`config.mk`:
```
export PLATFORM = ihp-sg13g2
export DESIGN_NAME = pll_dyn_ctrl_flat
export DESIGN_NICKNAME = d
export VERILOG_FILES = /design/src/rtl/pll_dyn_ctrl_if.sv /design/src/rtl/pll_dyn_ctrl.sv /design/src/flat_wrapper.sv
export SDC_FILE = /design/constraint.sdc
export NUM_CORES = 1
export LEC_CHECK = 0
export BUFFER_PORTS_ARGS = -buffer_cell sg13g2_buf_2
export CORE_AREA = 20 20 101 104
export CTS_CLUSTER_DIAMETER = 40
export DETAILED_ROUTE_END_ITERATION = 8
export DIE_AREA = 0 0 121 124
export PLACE_DENSITY_LB_ADDON = 0.1
export SLEW_MARGIN = 20
export SYNTH_ARGS = -nofsm -noshare
export SYNTH_HDL_FRONTEND = slang
export SYNTH_SLANG_ARGS = --single-unit
export TNS_END_PERCENT = 10
```
`constraint.sdc`:
```
create_clock -name i_clk -period 2.43 [get_ports i_clk]
set_input_delay 0.243 -clock i_clk [delete_from_list [all_inputs] [get_ports i_clk]]
set_output_delay 0.243 -clock i_clk [all_outputs]
set_load 0.1 [all_outputs]
```
`src/rtl/pll_dyn_ctrl_if.sv`:
```
// Update-request channel between the requesting control logic and the
// rPLL dynamic-configuration sequencer. Signal names follow the
// sequencer's point of view (i_ = into the sequencer, o_ = out of it).
interface pll_dyn_ctrl_if;
  logic       i_req;     // update request, level
  logic [3:0] i_psda;    // requested phase select
  logic [3:0] i_dutyda;  // requested duty select
  logic [3:0] i_fdly;    // requested fine delay
  logic       o_ack;     // request accepted, payload latched (1-cycle pulse)
  logic       o_done;    // update settled with lock held (1-cycle pulse)
  logic       o_busy;    // sequencer not in IDLE

  // Requester side
  modport master (
    output i_req, i_psda, i_dutyda, i_fdly,
    input  o_ack, o_done, o_busy
  );

  // Sequencer side
  modport slave (
    input  i_req, i_psda, i_dutyda, i_fdly,
    output o_ack, o_done, o_busy
  );
endinterface

```
`src/rtl/pll_dyn_ctrl.sv`:
```
// Sequencer for the Gowin rPLL dynamic phase/duty/fine-delay inputs and its
// RESET pin. Pulses PLL reset, waits for lock with a bounded number of
// retries, then applies requested settings and waits for them to settle
// while supervising lock. Runs in the PLL reference clock domain.
module pll_dyn_ctrl #(
  parameter int SETTLE_CYCLES = 64,
  parameter int LOCK_TIMEOUT  = 4096,
  parameter int RST_CYCLES    = 16,
  parameter int MAX_RETRIES   = 3
) (
  input  logic                 i_clk,
  input  logic                 i_rst,
  input  logic                 i_pll_lock,
  pll_dyn_ctrl_if.slave        ctrl,
  output logic [3:0]           o_psda,
  output logic [3:0]           o_dutyda,
  output logic [3:0]           o_fdly,
  output logic                 o_pll_reset,
  output logic                 o_locked,
  output logic                 o_fault
);

  // One shared phase counter, wide enough for the longest interval.
  localparam int W_SET = $clog2(SETTLE_CYCLES + 1);
  localparam int W_LCK = $clog2(LOCK_TIMEOUT + 1);
  localparam int W_RST = $clog2(RST_CYCLES + 1);
  localparam int W_MAX = (W_SET > W_LCK) ? W_SET : W_LCK;
  localparam int CNT_W = (W_MAX > W_RST) ? W_MAX : W_RST;
  localparam int RTY_W = $clog2(MAX_RETRIES + 1);

  localparam logic [CNT_W-1:0] SETTLE_LAST = CNT_W'(SETTLE_CYCLES - 1);
  localparam logic [CNT_W-1:0] LOCK_LAST   = CNT_W'(LOCK_TIMEOUT - 1);
  localparam logic [CNT_W-1:0] RST_LAST    = CNT_W'(RST_CYCLES - 1);
  localparam logic [RTY_W-1:0] RTY_LIMIT   = RTY_W'(MAX_RETRIES);

  typedef enum logic [2:0] {
    S_INIT_RST,
    S_WAIT_LOCK,
    S_IDLE,
    S_SETTLE,
    S_FAULT
  } state_t;

  state_t           r_state;
  state_t           w_next;
  logic [CNT_W-1:0] r_cnt;
  logic [RTY_W-1:0] r_retry;
  logic [RTY_W-1:0] w_retry_next;
  logic             r_lock_meta;
  logic             r_lock_s;
  logic             w_accept;
  logic             w_settled;

  logic             r_ack;
  logic             r_done;
  logic             r_busy;
  logic             r_pll_reset;
  logic             r_locked;
  logic             r_fault;
  logic [3:0]       r_psda;
  logic [3:0]       r_dutyda;
  logic [3:0]       r_fdly;

  // Two-flop synchroniser for the asynchronous PLL LOCK pin.
  // NOTE: sequential state uses non-blocking assignments so every flop
  // samples the pre-edge value of its sources, regardless of block order.
  always_ff @(posedge i_clk) begin
    if (i_rst) begin
      r_lock_meta <= 1'b0;
      r_lock_s    <= 1'b0;
    end else begin
      r_lock_meta <= i_pll_lock;
      r_lock_s    <= r_lock_meta;
    end
  end

  // Next-state, retry bookkeeping and handshake events.
  // NOTE: every signal gets a default before the case so no path leaves it
  // unassigned, which would otherwise infer a latch.
  always_comb begin
    w_next       = r_state;
    w_retry_next = r_retry;
    w_accept     = 1'b0;
    w_settled    = 1'b0;
    case (r_state)
      S_INIT_RST: begin
        if (r_cnt == RST_LAST) w_next = S_WAIT_LOCK;
      end
      S_WAIT_LOCK: begin
        if (r_lock_s) begin
          w_next       = S_IDLE;
          w_retry_next = '0;
        end else if (r_cnt == LOCK_LAST) begin
          w_retry_next = r_retry + RTY_W'(1);
          w_next       = (w_retry_next == RTY_LIMIT) ? S_FAULT : S_INIT_RST;
        end
      end
      S_IDLE: begin
        // Lock loss wins over a simultaneous request.
        if (!r_lock_s) begin
          w_next = S_INIT_RST;
        end else if (ctrl.i_req) begin
          w_next   = S_SETTLE;
          w_accept = 1'b1;
        end
      end
      S_SETTLE: begin
        if (!r_lock_s) begin
          w_next = S_INIT_RST;
        end else if (r_cnt == SETTLE_LAST) begin
          w_next    = S_IDLE;
          w_settled = 1'b1;
        end
      end
      S_FAULT: w_next = S_FAULT;
      default: w_next = S_INIT_RST;
    endcase
  end

  // State, counter and registered outputs (outputs decoded from next state).
  always_ff @(posedge i_clk) begin
    if (i_rst) begin
      r_state     <= S_INIT_RST;
      r_cnt       <= '0;
      r_retry     <= '0;
      r_ack       <= 1'b0;
      r_done      <= 1'b0;
      r_busy      <= 1'b1;
      r_pll_reset <= 1'b1;
      r_locked    <= 1'b0;
      r_fault     <= 1'b0;
      r_psda      <= 4'b0000;
      r_dutyda    <= 4'b1000;
      r_fdly      <= 4'b0000;
    end else begin
      r_state <= w_next;
      r_retry <= w_retry_next;
      if (w_next != r_state) begin
        r_cnt <= '0;
      end else if (r_state inside {S_INIT_RST, S_WAIT_LOCK, S_SETTLE}) begin
        r_cnt <= r_cnt + CNT_W'(1);
      end
      r_ack       <= w_accept;
      r_done      <= w_settled;
      r_busy      <= (w_next != S_IDLE);
      r_pll_reset <= (w_next == S_INIT_RST);
      r_locked    <= (w_next == S_IDLE) || (w_next == S_SETTLE);
      r_fault     <= (w_next == S_FAULT);
      if (w_accept) begin
        r_psda   <= ctrl.i_psda;
        r_dutyda <= ctrl.i_dutyda;
        r_fdly   <= ctrl.i_fdly;
      end
    end
  end

  assign ctrl.o_ack   = r_ack;
  assign ctrl.o_done  = r_done;
  assign ctrl.o_busy  = r_busy;
  assign o_psda       = r_psda;
  assign o_dutyda     = r_dutyda;
  assign o_fdly       = r_fdly;
  assign o_pll_reset  = r_pll_reset;
  assign o_locked     = r_locked;
  assign o_fault      = r_fault;

endmodule

```
`src/flat_wrapper.sv`:
```
// flat-port wrapper written by rule: the top's interface ports become plain ports
module pll_dyn_ctrl_flat 
#(
  parameter int SETTLE_CYCLES = 64,
  parameter int LOCK_TIMEOUT  = 4096,
  parameter int RST_CYCLES    = 16,
  parameter int MAX_RETRIES   = 3
)
  (i_clk, i_rst, i_pll_lock, o_psda, o_dutyda, o_fdly, o_pll_reset, o_locked, o_fault, ctrl_i_req, ctrl_i_psda, ctrl_i_dutyda, ctrl_i_fdly, ctrl_o_ack, ctrl_o_done, ctrl_o_busy);
  pll_dyn_ctrl_if ctrl_i ();
  input  logic i_clk;
  input  logic i_rst;
  input  logic i_pll_lock;
  output logic [3:0] o_psda;
  output logic [3:0] o_dutyda;
  output logic [3:0] o_fdly;
  output logic o_pll_reset;
  output logic o_locked;
  output logic o_fault;
  input wire logic [$bits(ctrl_i.i_req)-1:0] ctrl_i_req;
  input wire logic [$bits(ctrl_i.i_psda)-1:0] ctrl_i_psda;
  input wire logic [$bits(ctrl_i.i_dutyda)-1:0] ctrl_i_dutyda;
  input wire logic [$bits(ctrl_i.i_fdly)-1:0] ctrl_i_fdly;
  output wire logic [$bits(ctrl_i.o_ack)-1:0] ctrl_o_ack;
  output wire logic [$bits(ctrl_i.o_done)-1:0] ctrl_o_done;
  output wire logic [$bits(ctrl_i.o_busy)-1:0] ctrl_o_busy;
  assign ctrl_i.i_req = ctrl_i_req;
  assign ctrl_i.i_psda = ctrl_i_psda;
  assign ctrl_i.i_dutyda = ctrl_i_dutyda;
  assign ctrl_i.i_fdly = ctrl_i_fdly;
  assign ctrl_o_ack = ctrl_i.o_ack;
  assign ctrl_o_done = ctrl_i.o_done;
  assign ctrl_o_busy = ctrl_i.o_busy;
  pll_dyn_ctrl #(.SETTLE_CYCLES(SETTLE_CYCLES), .LOCK_TIMEOUT(LOCK_TIMEOUT), .RST_CYCLES(RST_CYCLES), .MAX_RETRIES(MAX_RETRIES)) u_core (.i_clk(i_clk), .i_rst(i_rst), .i_pll_lock(i_pll_lock), .ctrl(ctrl_i), .o_psda(o_psda), .o_dutyda(o_dutyda), .o_fdly(o_fdly), .o_pll_reset(o_pll_reset), .o_locked(o_locked), .o_fault(o_fault));
endmodule
```
Word level (Yosys, flattened, before mapping)
Cells that the tools add are included.

Add/sub/neg operators: 2. Equal/unequal tests: 13. Multiplexer cells: 15. Bitwise operators: 2. Reductions and logical operators: 8.

Operators by type and width (number): 3-bit 2-to-1 mux (8); 3-bit one-hot mux with 5 select lines (1); 13-bit by 1-bit adder with 13-bit output, second input constant (1); 13-bit by 12-bit == test with 1-bit output, second input constant (1); 13-bit by 4-bit == test with 1-bit output, second input constant (1); 13-bit by 6-bit == test with 1-bit output, second input constant (1); 3-bit by 2-bit == test with 1-bit output, second input constant (4); 3-bit == test, second input constant (2); 3-bit logical NOT (2); 1-bit 2-to-1 mux (4); 2-bit 2-to-1 mux (2); 3-bit by 1-bit == test with 1-bit output, second input constant (1); 3-bit by 2-bit inequality test with 1-bit output, second input constant (1); 3-bit inequality test (1); 3-bit nonzero test (1); 3-bit OR reduction (1); 2-bit by 1-bit adder with 2-bit output, second input constant (1); 2-bit == test, second input constant (1); 1-bit NOT (2); 2-bit AND reduction (1); 2-bit nonzero test (1); 2-bit OR reduction (1); 1-bit logical OR (1).

Bits in registers: 38. Input port bits: 16. Output and inout port bits: 18. Logic and storage cells: 54.

Logic depth before layout (Yosys ltp)
Gate-level depths: netlist of run 1.

Word-level depth: 8. Gate-level depth with buffers: 8. Depth with buffers taken out: 5.

Least setup slack after synthesis of run 1
OpenSTA, ideal clock, no wires.

Path type: register to register. From: register, netlist name u_core.o_fault. To: register u_core.r_cnt[4]. Setup time: 0.120 ns. Data arrival time: 1.342 ns. Required time: 2.310 ns. Slack: 0.968 ns. Stages on the path, launching flop included: 9. Path through: dfrbpq_1 -> buf_2 -> nor2b_2 -> and4_1 -> buf_1 -> a21oi_2 -> nand3b_1 -> buf_8 -> nor2_2.

RTL lines: to (signal assigned) (line pll_dyn_ctrl.sv:141) `r_cnt <= r_cnt + CNT_W'(1);`; to (decl) (line pll_dyn_ctrl.sv:46) `logic [CNT_W-1:0] r_cnt;`.

Final worst setup path of run 1
From: register u_core.r_cnt[2]. To: register u_core.r_cnt[5].

Word-level cells in the longest chain between the ends: 6. Elaborated cells between the ends (all ways): 12.

RTL lines: 13-bit by 6-bit == test with 1-bit output or 13-bit by 12-bit == test with 1-bit output (tied branches) (line pll_dyn_ctrl.sv:110, pll_dyn_ctrl.sv:93); 3-bit 2-to-1 mux (on tied branches) (line pll_dyn_ctrl.sv:110, pll_dyn_ctrl.sv:93); 3-bit 2-to-1 mux (on tied branches) (line pll_dyn_ctrl.sv:108, pll_dyn_ctrl.sv:90); 3-bit one-hot mux with 5 select lines (line pll_dyn_ctrl.sv:85) `case (r_state)`; 3-bit inequality test (line pll_dyn_ctrl.sv:138) `if (w_next != r_state) begin`; 2-bit OR reduction (no line).

Several ways; a longest one is shown, not always the timed one. A chain may end at the register's enable or synchronous reset.

==> summary.txt, run 1 <==
Clock network
  – Skew-Pair Late Insertion Delay: 0.23 ns
  – Root Driver: sg13g2_buf_4
  – Number of sinks on the clock net: 36
  – Clock transition at the registers of the reported paths: 0.04 ns
  – Post-CTS setup buffer count: 0
  – Inserted Clock Buffers: 9
  – CTS tree: built
  – PostCTS Resize Cnt: 0
  – Maximum buffer depth of the clock tree: 2
  – Post-CTS Hold Buffers: 0
  – Number of H-tree branching levels: 3

STA
  – Pins over their fanout limit: 0
  – Hold violation total from the final report: 0
  – Min Tclk post-route: 1.61 ns
  – Final sum of negative setup slack: 0 ns
  – Clock skew after layout: 0.00595 ns
  – Relative slew slack: 0.807
  – Setup repair after global routing missed its margin: no
  – Number of max-slew violations in the final report: 0
  – Worst-Margin Slew: 0.484 ns
  – Peak clock frequency supported by timing: 621 MHz
  – Final count of negative-setup-slack endpoints: 0
  – Share of the clock period used by the worst path after layout: 0.663

Final layout
  – Net count reported at finish: 275
  – Signed area change from the synthesized netlist to the final layout: 21.8%
  – Antenna cells: 0
  – Final core area utilization: 0.606
  – Share of cells above drive strength 1: 0.218

Floorplanning
  – Vertical die dimension: 124 um
  – Horizontal die dimension: 121 um
  – Count of standard-cell rows: 21
  – Area of the core region: 6400 um^2
  – Count of inserted tapcells: 0
  – Die area: 15000 um^2
  – Initial cell density of the core: 0.497
  – Number of top-level pins: 34

Worst setup path
  – List of cells traversed by the critical path: nand4_1, or4_1, a221oi_1, nand3b_1, buf_1, nor2_2
  – Crit-path max FO: 7
  – Buffers & Inverters on Critical Path: 1
  – Startpoint Class: flip-flop
  – Endpoint required time on the critical path: 2.54 ns
  – Worst EP arrival: 1.72 ns
  – CP max-delay cell: sg13g2_or4_1
  – Largest stage delay, worst path: 0.31 ns
  – Nature of the critical path endpoint: flip-flop
  – Crit path kind: flip-flop to flip-flop
  – Top delay family on crit path: simple AND/OR/NAND/NOR gates

Power and ir drop
  – Switching part of the total power: 0.142
  – Part of the power in combinational logic: 0.029
  – Leakage power: 0.170 uW
  – Flop pwr share: 0.723
  – Power share of the clock group: 0.247
  – NetSw: 157 uW
  – Internal portion of total power: 952 uW
  – Power per cell area: 286 nW/um^2
  – Largest voltage drop on the vdd net: 2.31 mV

Yosys
  – Synth Flop Type: sg13g2_dfrbpq_1
  – Post-Syn Instances: 179
  – Cell area after synthesis: 3180 um^2
  – Yosys top cell area share: 0.554
  – Distinct cell type count after synthesis: 32
  – Top cells by instance count after synthesis: sg13g2_dfrbpq_1 (36), sg13g2_nand2_1 (32), sg13g2_a21oi_1 (14)
  – Average size of a mapped cell: 17.8 um^2
  – Cells taking the most area after synthesis: sg13g2_dfrbpq_1 (55%), sg13g2_nand2_1 (7.3%), sg13g2_xor2_1 (4.1%)
  – Library cell with the highest instance count after synthesis: sg13g2_dfrbpq_1
  – Largest area contributor in the netlist: sg13g2_dfrbpq_1
  – Count of yosys warnings during synthesis: 1
  – #FFs+latches synth: 36
  – Part of the Yosys area used for sequential elements: 0.554

Global route
  – Total congestion overflow: 0
  – Antenna violations before repair: 0
  – Total routing usage reported by global routing: 0.0539
  – Global-route wire length before repair: 8.83 mm
  – Number of global-route vias before repair: 1462
  – Maximum number of pins on one net before global-route repair: 9

Hold path
  – Worst hold-check path type: input pin to flip-flop

Run status
  – Result of the run: finished, final reports clean

Drt
  – Routed wire length: 5.28 mm
  – Number of DRC violations after detailed-routing iteration 0: 29
  – Routed wire length per instance: 20.2 um
  – Residual DRC count: 0
  – Via count: 1350
  – Drt pass-1 iters: 4
  – Residual antenna-violating net count after detailed routing: 0
  – Number of vias per cell: 5.17

Placed design
  – Final GP Congestion: 0.477
  – Port bufs: 33
  – Detailed-placement wirelength estimate: 4.14 mm

Run
  – MaxCap Viol Count: 0
==> routing by layer <==
layer / vias up / GRT usage / routed length, um / share of wire
Metal5: - / 0 / 0 / 0
Metal1: 762 / - / - / -
Metal2: 570 / 0.132 / 2830 / 0.54
Metal4: 0 / 0 / 96 / 0.018
Metal3: 18 / 0.0880 / 2360 / 0.45
==> logic make-up (layout without fill, tap and decap cells) <==
family,Yosys count,count (layout),synth area share
AOI/OAI and AO/OA,22,22,0.0701
xor gates and xnor gates,13,13,0.0593
buffers and inverters,11,58,0.0285
DFF,36,36,0.554
muxes,1,1,0.00570
other,1,36,0.00228
and+or+nand+nor,95,95,0.280
==> cell usage in the layout (no fill, tap or decap) <==
cell             Yosys  routed
sg13g2_nand3_1       6       6
sg13g2_inv_1         4       8
sg13g2_and4_1        1       1
sg13g2_or4_1         3       3
sg13g2_buf_1         5       8
sg13g2_buf_2         1      33
sg13g2_and3_1        2       2
sg13g2_nor3_1        4       4
sg13g2_and2_1        2       2
sg13g2_nor4_1        4       4
sg13g2_nand4_1       4       4
sg13g2_xnor2_1       4       4
sg13g2_a21oi_1      14      14
sg13g2_nor2_1       10      10
sg13g2_nand2b_1      2       2
sg13g2_nor2_2       10      10
sg13g2_mux2_1        1       1
sg13g2_nor2b_2       1       1
sg13g2_a221oi_1      1       1
sg13g2_nor4_2        2       2
sg13g2_tiehi         1      36
sg13g2_xor2_1        9       9
sg13g2_o21ai_1       2       2
sg13g2_buf_4         0       9
sg13g2_a22oi_1       2       2
sg13g2_or2_1         4       4
sg13g2_a21oi_2       2       2
sg13g2_nand3b_1      4       4
sg13g2_a21o_1        1       1
sg13g2_dfrbpq_1     36      36
sg13g2_nand2_1      32      32
sg13g2_nor2b_1       4       4
==> power groups by stage <==
stage               registers, uW  clock network [uW]  logic, uW
floorplan                     811                   0       21.3
global placement              811                   0       31.2
detailed placement            812                   0       31.7
CTS                           802                 284       31.8
global route                  802                 308       36.9
finish                        803                 275       32.3
==> through the flow <==
stage	power [uW]	instances	hold slack, ns	area [um^2]	worst slack [ns]
3_5_place_dp	843	248	0.251	3720	0.824
5_1_grt	1150	261	0.148	3880	0.625
3_3_place_gp	843	248	0.248	3720	0.883
4_1_cts	1120	261	0.160	3880	0.814
6_report	1110	261	0.166	3880	0.819
2_1_floorplan	832	214	0.246	3440	0.968
==> final timing paths <==
path | startpoint | end | slack, ns | depth (start not counted)
setup / recovery | u_core.r_cnt[2]$_SDFFE_PP0P_ | u_core.r_cnt[5]$_SDFFE_PP0P_ | 0.82 | 6
hold / removal | i_pll_lock | u_core.r_lock_meta$_SDFF_PP0_ | 0.17 | 2
setup reg to reg | u_core.r_cnt[2]$_SDFFE_PP0P_ | u_core.r_cnt[5]$_SDFFE_PP0P_ | 0.82 | 6
hold reg to reg | u_core.r_lock_meta$_SDFF_PP0_ | u_core.r_lock_s$_SDFF_PP0_ | 0.27 | 1
==> flip-flops by register name (all words and copies together), names as in the netlist, 2 cells and up <==
signal           flops
u_core.r_cnt        13
u_core.r_retry       2
u_core.o_fdly        4
u_core.o_dutyda      4
u_core.r_state       2
u_core.o_psda        4
==> worst register-to-register path, stage by stage, from the launching register on <==
cell and delay, ns:
sg13g2_dfrbpq_1 0.22, sg13g2_nand4_1 0.28, sg13g2_or4_1 0.31, sg13g2_a221oi_1 0.16, sg13g2_nand3b_1 0.21, sg13g2_buf_1 0.24, sg13g2_nor2_2 0.08
==> area by class of cell <==
cell class | instances | area [um^2]
Inverter | 4 | 21.8
Clock buffer | 9 | 131
Clock inverter | 4 | 21.8
Tie cell | 36 | 261
Multi-Input combinational cell | 131 | 1320
Fill cell | 348 | 2520
Timing Repair Buffer | 41 | 357
Sequential cell | 36 | 1760
Power figures use the tool's default switching activity.
==> run 2, diff against run 1 <==
==> constraint.sdc (replaced) <==
create_clock -name i_clk -period 1.45 [get_ports i_clk]
set_input_delay 0.145 -clock i_clk [delete_from_list [all_inputs] [get_ports i_clk]]
set_output_delay 0.145 -clock i_clk [all_outputs]
set_load 0.1 [all_outputs]
==> run 2 against run 1 <==
Net effect:
- highest routed layer unchanged
- sequential cell count unchanged
- worst setup slack worse by 0.66 ns
- critical path depth is the same
- sequential power increased by 67%
- sequential share of layout area is 1.1 points lower
==> summary.txt, run 2 (same netlist as run 1, synthesis figures left out) <==
Run status
  – Result of the run: finished, final reports clean

Drt
  – Number of vias per cell: 5.03 (-2.8%)
  – Residual DRC count: 0 (unchanged)
  – Routed wire length per instance: 19.7 um (-2.8%)
  – Drt pass-1 iters: 4 (unchanged)
  – Via count: 1368 (+1.3%)
  – Residual antenna-violating net count after detailed routing: 0 (unchanged)
  – Number of DRC violations after detailed-routing iteration 0: 62 (+110%)
  – Routed wire length: 5.35 mm (+1.3%)

Final layout
  – Final design area excluding fillers: 3980 um^2 (+2.6%)
  – Final cell count without fillers: 272 (+4.2%)
  – Leading cell type in the layout, fill and taps excluded: sg13g2_tiehi
  – Number of flip-flops under the largest register name: 13 (unchanged)
  – Signed area change from the synthesized netlist to the final layout: 25.0%
  – Net count reported at finish: 283 (+2.9%)
  – Share of cells above drive strength 1: 0.221 (+0.00220)
  – Fill count: 354 (+1.7%)
  – Final core area utilization: 0.621 (+0.0156)
  – Register ranked first by flip-flop count: u_core.r_cnt
  – Antenna cells: 0 (unchanged)
  – Multi-input gate area in the final layout: 1320 um^2 (unchanged)
  – FF/Latch Area: 1770 um^2 (+0.10%)
  – Commonest non-fill, non-tap cells in the layout: sg13g2_tiehi (36), sg13g2_dfrbpq_1 (35), sg13g2_buf_2 (34)

Worst setup path
  – Startpoint Class: flip-flop
  – Worst EP arrival: 1.40 ns (-0.32 ns)
  – Nature of the critical path endpoint: flip-flop
  – Worst setup slack for register-to-register paths: 0.16 ns (-0.66 ns)
  – Endpoint required time on the critical path: 1.56 ns (-0.98 ns)
  – Crit-path max FO: 5 (-2)
  – List of cells traversed by the critical path: nand4_1, buf_1, nor4_2, a22oi_1, nor2b_1, a21o_1
  – CP max-delay cell: sg13g2_nor4_2
  – Largest stage delay, worst path: 0.24 ns (-0.07 ns)
  – Crit path kind: flip-flop to flip-flop

Power and ir drop
  – PnR Total Power: 1890 uW (+71%)
  – Power per cell area: 476 nW/um^2 (+66%)
  – Leakage power: 0.164 uW (-3.5%)
  – Largest voltage drop on the vdd net: 2.44 mV (+5.9%)

Placed design
  – Port bufs: 33 (unchanged)
  – Final GP Congestion: 0.481 (+0.80%)
  – Placed Instance Area: 3790 um^2 (+1.9%)
  – Placed insts: 255 (+2.8%)
  – Detailed-placement wirelength estimate: 4.29 mm (+3.7%)

STA
  – Min Tclk post-route: 1.29 ns (-0.322 ns)
  – Setup repair after global routing missed its margin: no
  – Clock skew after layout: 0.00549 ns (-0.000464 ns)
  – Worst-Margin Slew: 0.257 ns (-0.228 ns)
  – Share of the clock period used by the worst path after layout: 0.889 (+0.226)
  – Pins over their fanout limit: 0 (unchanged)
  – Hold violation total from the final report: 0 (unchanged)
  – Number of max-slew violations in the final report: 0 (unchanged)
  – Final count of negative-setup-slack endpoints: 0 (unchanged)
  – Relative slew slack: 0.898 (+0.0907)
  – Peak clock frequency supported by timing: 776 MHz (+25%)
  – Final sum of negative setup slack: 0 ns (unchanged)

Floorplanning
  – Number of top-level pins: 34 (unchanged)
  – Count of inserted tapcells: 0 (unchanged)
  – Area of the core region: 6400 um^2 (unchanged)
  – Vertical die dimension: 124 um (unchanged)
  – Horizontal die dimension: 121 um (unchanged)
  – Count of standard-cell rows: 21 (unchanged)
  – Die area: 15000 um^2 (unchanged)
  – Initial cell density of the core: 0.497 (unchanged)

Clock network
  – Inserted Clock Buffers: 9 (unchanged)
  – Number of sinks on the clock net: 36 (unchanged)
  – Number of H-tree branching levels: 3 (unchanged)
  – Skew-Pair Late Insertion Delay: 0.22 ns (about the same)
  – Clock transition at the registers of the reported paths: 0.04 ns (about the same)
  – Maximum buffer depth of the clock tree: 2 (unchanged)
  – PostCTS Resize Cnt: 0 (unchanged)
  – CTS tree: built
  – Root Driver: sg13g2_buf_4

Global route
  – Number of global-route vias before repair: 1397 (-4.4%)
  – Global-route wire length before repair: 8.58 mm (-2.9%)
  – Total congestion overflow: 0 (unchanged)
  – Total routing usage reported by global routing: 0.0529 (-0.00103)
  – Maximum number of pins on one net before global-route repair: 9 (unchanged)
  – Antenna violations before repair: 0 (unchanged)

Run
  – MaxCap Viol Count: 0 (unchanged)

Hold path
  – Worst hold-check path type: input pin to flip-flop
run 2: cell count changes in the layout (fill, tap and decap cells not counted):
cell             before  now
sg13g2_buf_1          8   17
sg13g2_dfrbpq_2       0    1
sg13g2_buf_2         33   34
sg13g2_dfrbpq_1      36   35
sg13g2_buf_8          0    1
run 2: layout make-up:
class	instances	share of cell area
sequential	36	0.444
multi-input combinational	131	0.332
timing repair buffer	49	0.109
tie	36	0.0657
clock buffer	12	0.0383
clock inverter	4	0.00547
inverter	4	0.00547
run 2: final timing paths:
| check | from | end | depth (start not counted) |
|---|---|---|---|
| min reg2reg | u_core.r_lock_meta$_SDFF_PP0_ | u_core.r_lock_s$_SDFF_PP0_ | 1 |
| min | i_pll_lock | u_core.r_lock_meta$_SDFF_PP0_ | 2 |
| max | u_core.r_cnt[2]$_SDFFE_PP0P_ | u_core.o_pll_reset$_SDFF_PP1_ | 6 |
| max reg2reg | u_core.r_cnt[2]$_SDFFE_PP0P_ | u_core.o_pll_reset$_SDFF_PP1_ | 6 |
run 2: critical path, delay by kind of cell, from the launching register on:
kind / cells / cell delay, ns
AND/OR/NAND/NOR: 3 / 0.56
flip-flops: 1 / 0.22
AO/OA/AOI/OAI: 2 / 0.26
buffers and inverters: 1 / 0.14
run 2: timing repair:
item | 4_1_cts | 5_1_grt
setup buffers | 0 | 1
setup endpoints to repair | 0 | 5
hold endpoints to repair | 0 | 0
hold buffers | 0 | 0
run 2: metrics by stage:
stage          hold slack, ns  setup WS, ns
2_1_floorplan           0.223        0.0211
3_3_place_gp            0.250         0.141
3_5_place_dp            0.261        0.0998
4_1_cts                0.0673        0.0895
5_1_grt                0.0522        0.0510
6_report               0.0762         0.161
run 2: where the power goes:
group          internal, uW  switching [uW]
Combinational          24.7            34.8
Clock                   259             230
Sequential             1340            5.02
run 2: layer usage:
layer,GRT usage,vias to the layer above,wire length (um)
Metal4,0,0,63
Metal2,0.139,569,3040
Metal3,0.0788,16,2240
Metal5,0,-,0
Metal1,-,783,-
==> run 3, diff against run 2 <==
--- a/config.mk
+++ b/config.mk
@@ -6,10 +6,10 @@
 export NUM_CORES = 1
 export LEC_CHECK = 0
 export BUFFER_PORTS_ARGS = -buffer_cell sg13g2_buf_2
-export CORE_AREA = 20 20 101 104
+export CORE_AREA = 20 20 106 109
 export CTS_CLUSTER_DIAMETER = 40
 export DETAILED_ROUTE_END_ITERATION = 8
-export DIE_AREA = 0 0 121 124
+export DIE_AREA = 0 0 126 129
 export PLACE_DENSITY_LB_ADDON = 0.1
 export SLEW_MARGIN = 20
 export SYNTH_ARGS = -nofsm -noshare
==> run 3 against run 2 <==
Net effect:
- sequential power about the same
- power decreased by 1.4%
- largest power group unchanged
- clock power decreased by 4.3%
- clock skew decreased by 0.0028 ns
- die area increased by 8.3%
- cell area decreased by 1.1%
- utilization decreased by 6.8 points
- register-to-register slack about the same
- sequential cell count unchanged
- wire length increased by 1.1%
==> summary.txt, run 3 (same netlist as run 1, synthesis figures left out) <==
Floorplanning
  – Horizontal die dimension: 126 um (+4.1%)
  – Number of top-level pins: 34 (unchanged)
  – Vertical die dimension: 129 um (+4.0%)
  – Count of standard-cell rows: 22 (+4.8%)
  – Initial cell density of the core: 0.448 (-0.0493)
  – Count of inserted tapcells: 0 (unchanged)
  – Area of the core region: 7110 um^2 (+11%)
  – Die area: 16300 um^2 (+8.3%)

Drt
  – Routed wire length per instance: 20.2 um (+2.6%)
  – Drt pass-1 iters: 4 (unchanged)
  – Number of DRC violations after detailed-routing iteration 0: 61 (-1.6%)
  – Number of vias per cell: 5.12 (+1.8%)
  – Via count: 1372 (+0.29%)
  – Residual antenna-violating net count after detailed routing: 0 (unchanged)
  – Routed wire length: 5.41 mm (+1.1%)
  – Residual DRC count: 0 (unchanged)

Clock network
  – Skew-Pair Late Insertion Delay: 0.22 ns (about the same)
  – Inserted Clock Buffers: 9 (unchanged)
  – Number of sinks on the clock net: 36 (unchanged)
  – PostCTS Resize Cnt: 0 (unchanged)
  – Clock transition at the registers of the reported paths: 0.04 ns (about the same)
  – Post-CTS setup buffer count: 0 (unchanged)
  – Post-CTS Hold Buffers: 0 (unchanged)
  – Maximum buffer depth of the clock tree: 2 (unchanged)
  – CTS tree: built
  – Root Driver: sg13g2_buf_4
  – Number of H-tree branching levels: 3 (unchanged)

Placed design
  – Placed Instance Area: 3780 um^2 (-0.33%)
  – Detailed-placement wirelength estimate: 4.22 mm (-1.7%)
  – Final GP Congestion: 0.490 (+1.9%)
  – Port bufs: 33 (unchanged)

Worst setup path
  – Nature of the critical path endpoint: flip-flop
  – Worst setup slack for register-to-register paths: 0.16 ns (about the same)
  – Worst EP arrival: 1.39 ns (about the same)
  – Crit-path max FO: 5 (unchanged)
  – Endpoint required time on the critical path: 1.56 ns (about the same)
  – Startpoint Class: flip-flop
  – Crit path kind: flip-flop to flip-flop

STA
  – Hold violation total from the final report: 0 (unchanged)
  – Number of max-slew violations in the final report: 0 (unchanged)
  – Clock skew after layout: 0.00267 ns (-0.00282 ns)
  – Worst-Margin Slew: 0.354 ns (+0.0976 ns)
  – Pins over their fanout limit: 0 (unchanged)
  – Relative slew slack: 0.859 (-0.0389)
  – Final sum of negative setup slack: 0 ns (unchanged)
  – Setup repair after global routing missed its margin: no
  – Share of the clock period used by the worst path after layout: 0.887 (-0.00213)
  – Min Tclk post-route: 1.29 ns (-0.00308 ns)
  – Peak clock frequency supported by timing: 777 MHz (+0.24%)
  – Final count of negative-setup-slack endpoints: 0 (unchanged)

Final layout
  – Signed area change from the synthesized netlist to the final layout: 23.6%
  – Share of cells above drive strength 1: 0.224 (+0.00329)
  – Leading cell type in the layout, fill and taps excluded: sg13g2_tiehi
  – Final design area excluding fillers: 3930 um^2 (-1.1%)
  – Number of flip-flops under the largest register name: 13 (unchanged)
  – Register ranked first by flip-flop count: u_core.r_cnt
  – Antenna cells: 0 (unchanged)
  – Net count reported at finish: 282 (-0.35%)
  – Commonest non-fill, non-tap cells in the layout: sg13g2_tiehi (36), sg13g2_buf_2 (35), sg13g2_dfrbpq_1 (35)
  – Fill count: 393 (+11%)

Global route
  – Antenna violations before repair: 0 (unchanged)
  – Metal3 routing resource usage after global routing: 0.0732 (-0.00559)
  – GR Metal2 Demand/Resource: 0.131 (-0.00758)
  – Number of global-route vias before repair: 1446 (+3.5%)
  – Maximum number of pins on one net before global-route repair: 9 (unchanged)
  – Metal4 Track Usage GR: 0 (unchanged)
  – Highest-utilization routing layer at the global route stage: Metal2
  – Global-route wire length before repair: 8.58 mm (unchanged)
  – Total routing usage reported by global routing: 0.0491 (-0.00377)
  – Total congestion overflow: 0 (unchanged)

Power and ir drop
  – Power per cell area: 475 nW/um^2 (-0.26%)
  – Largest voltage drop on the vdd net: 8.45 mV (+250%)
  – Leakage power: 0.214 uW (+30%)

Run
  – MaxCap Viol Count: 0 (unchanged)

Run status
  – Result of the run: finished, final reports clean

Hold path
  – Worst hold-check path type: input pin to flip-flop
## run 3: cell count changes in the layout (fill, tap and decap cells not counted), sizes merged
cell / delta
buf: -4
## run 3: cell type report
type                    instances  area, um^2  area share
flip-flops and latches         36        1770       0.449
multi-input cells             131        1320       0.336
repair buffers                 48         412       0.105
tie cells                      36         261      0.0664
clock buffers                   9         131      0.0332
clock inverters                 4        21.8     0.00554
inverters                       4        21.8     0.00554
## run 3: path summary, 6_finish.rpt
kind	endpoint	depth (start not counted)	from
setup reg to reg	u_core.r_cnt[11]$_SDFFE_PP0P_	6	u_core.r_cnt[2]$_SDFFE_PP0P_
setup / recovery	u_core.r_cnt[11]$_SDFFE_PP0P_	6	u_core.r_cnt[2]$_SDFFE_PP0P_
hold reg to reg	u_core.r_lock_s$_SDFF_PP0_	1	u_core.r_lock_meta$_SDFF_PP0_
hold / removal	u_core.r_lock_meta$_SDFF_PP0_	2	i_pll_lock
## run 3: layer usage
layer	up-vias	wire length (um)
Metal5	-	0
Metal1	773	-
Metal3	17	2200
Metal2	582	3090
Metal4	0	125
## run 3: where the power goes
group | switching, uW | internal, uW
logic | 33.1 | 21.7
registers | 5.42 | 1340
clock network | 232 | 235
## run 3: per-stage QoR
| stage | setup WS, ns | hold slack (ns) | util | std cells | power [uW] |
|---|---|---|---|---|---|
| 3_3_place_gp | 0.180 | 0.249 | 0.532 | 255 | 1410 |
| 2_1_floorplan | 0.0211 | 0.223 | - | 214 | 1400 |
| 4_1_cts | 0.149 | 0.0597 | 0.554 | 268 | 1880 |
| 6_report | 0.164 | 0.0658 | 0.554 | 268 | 1870 |
| 5_1_grt | 0.0427 | 0.0504 | 0.554 | 268 | 1930 |
| 3_5_place_dp | 0.168 | 0.250 | 0.532 | 255 | 1410 |
## run 3: critical path, stage by stage (launching register included)
cell and delay [ns]:
sg13g2_dfrbpq_1 0.22, sg13g2_nand4_1 0.19, sg13g2_or4_1 0.28, sg13g2_a221oi_1 0.15, sg13g2_nand3b_1 0.11, sg13g2_buf_1 0.15, sg13g2_nor2_1 0.07
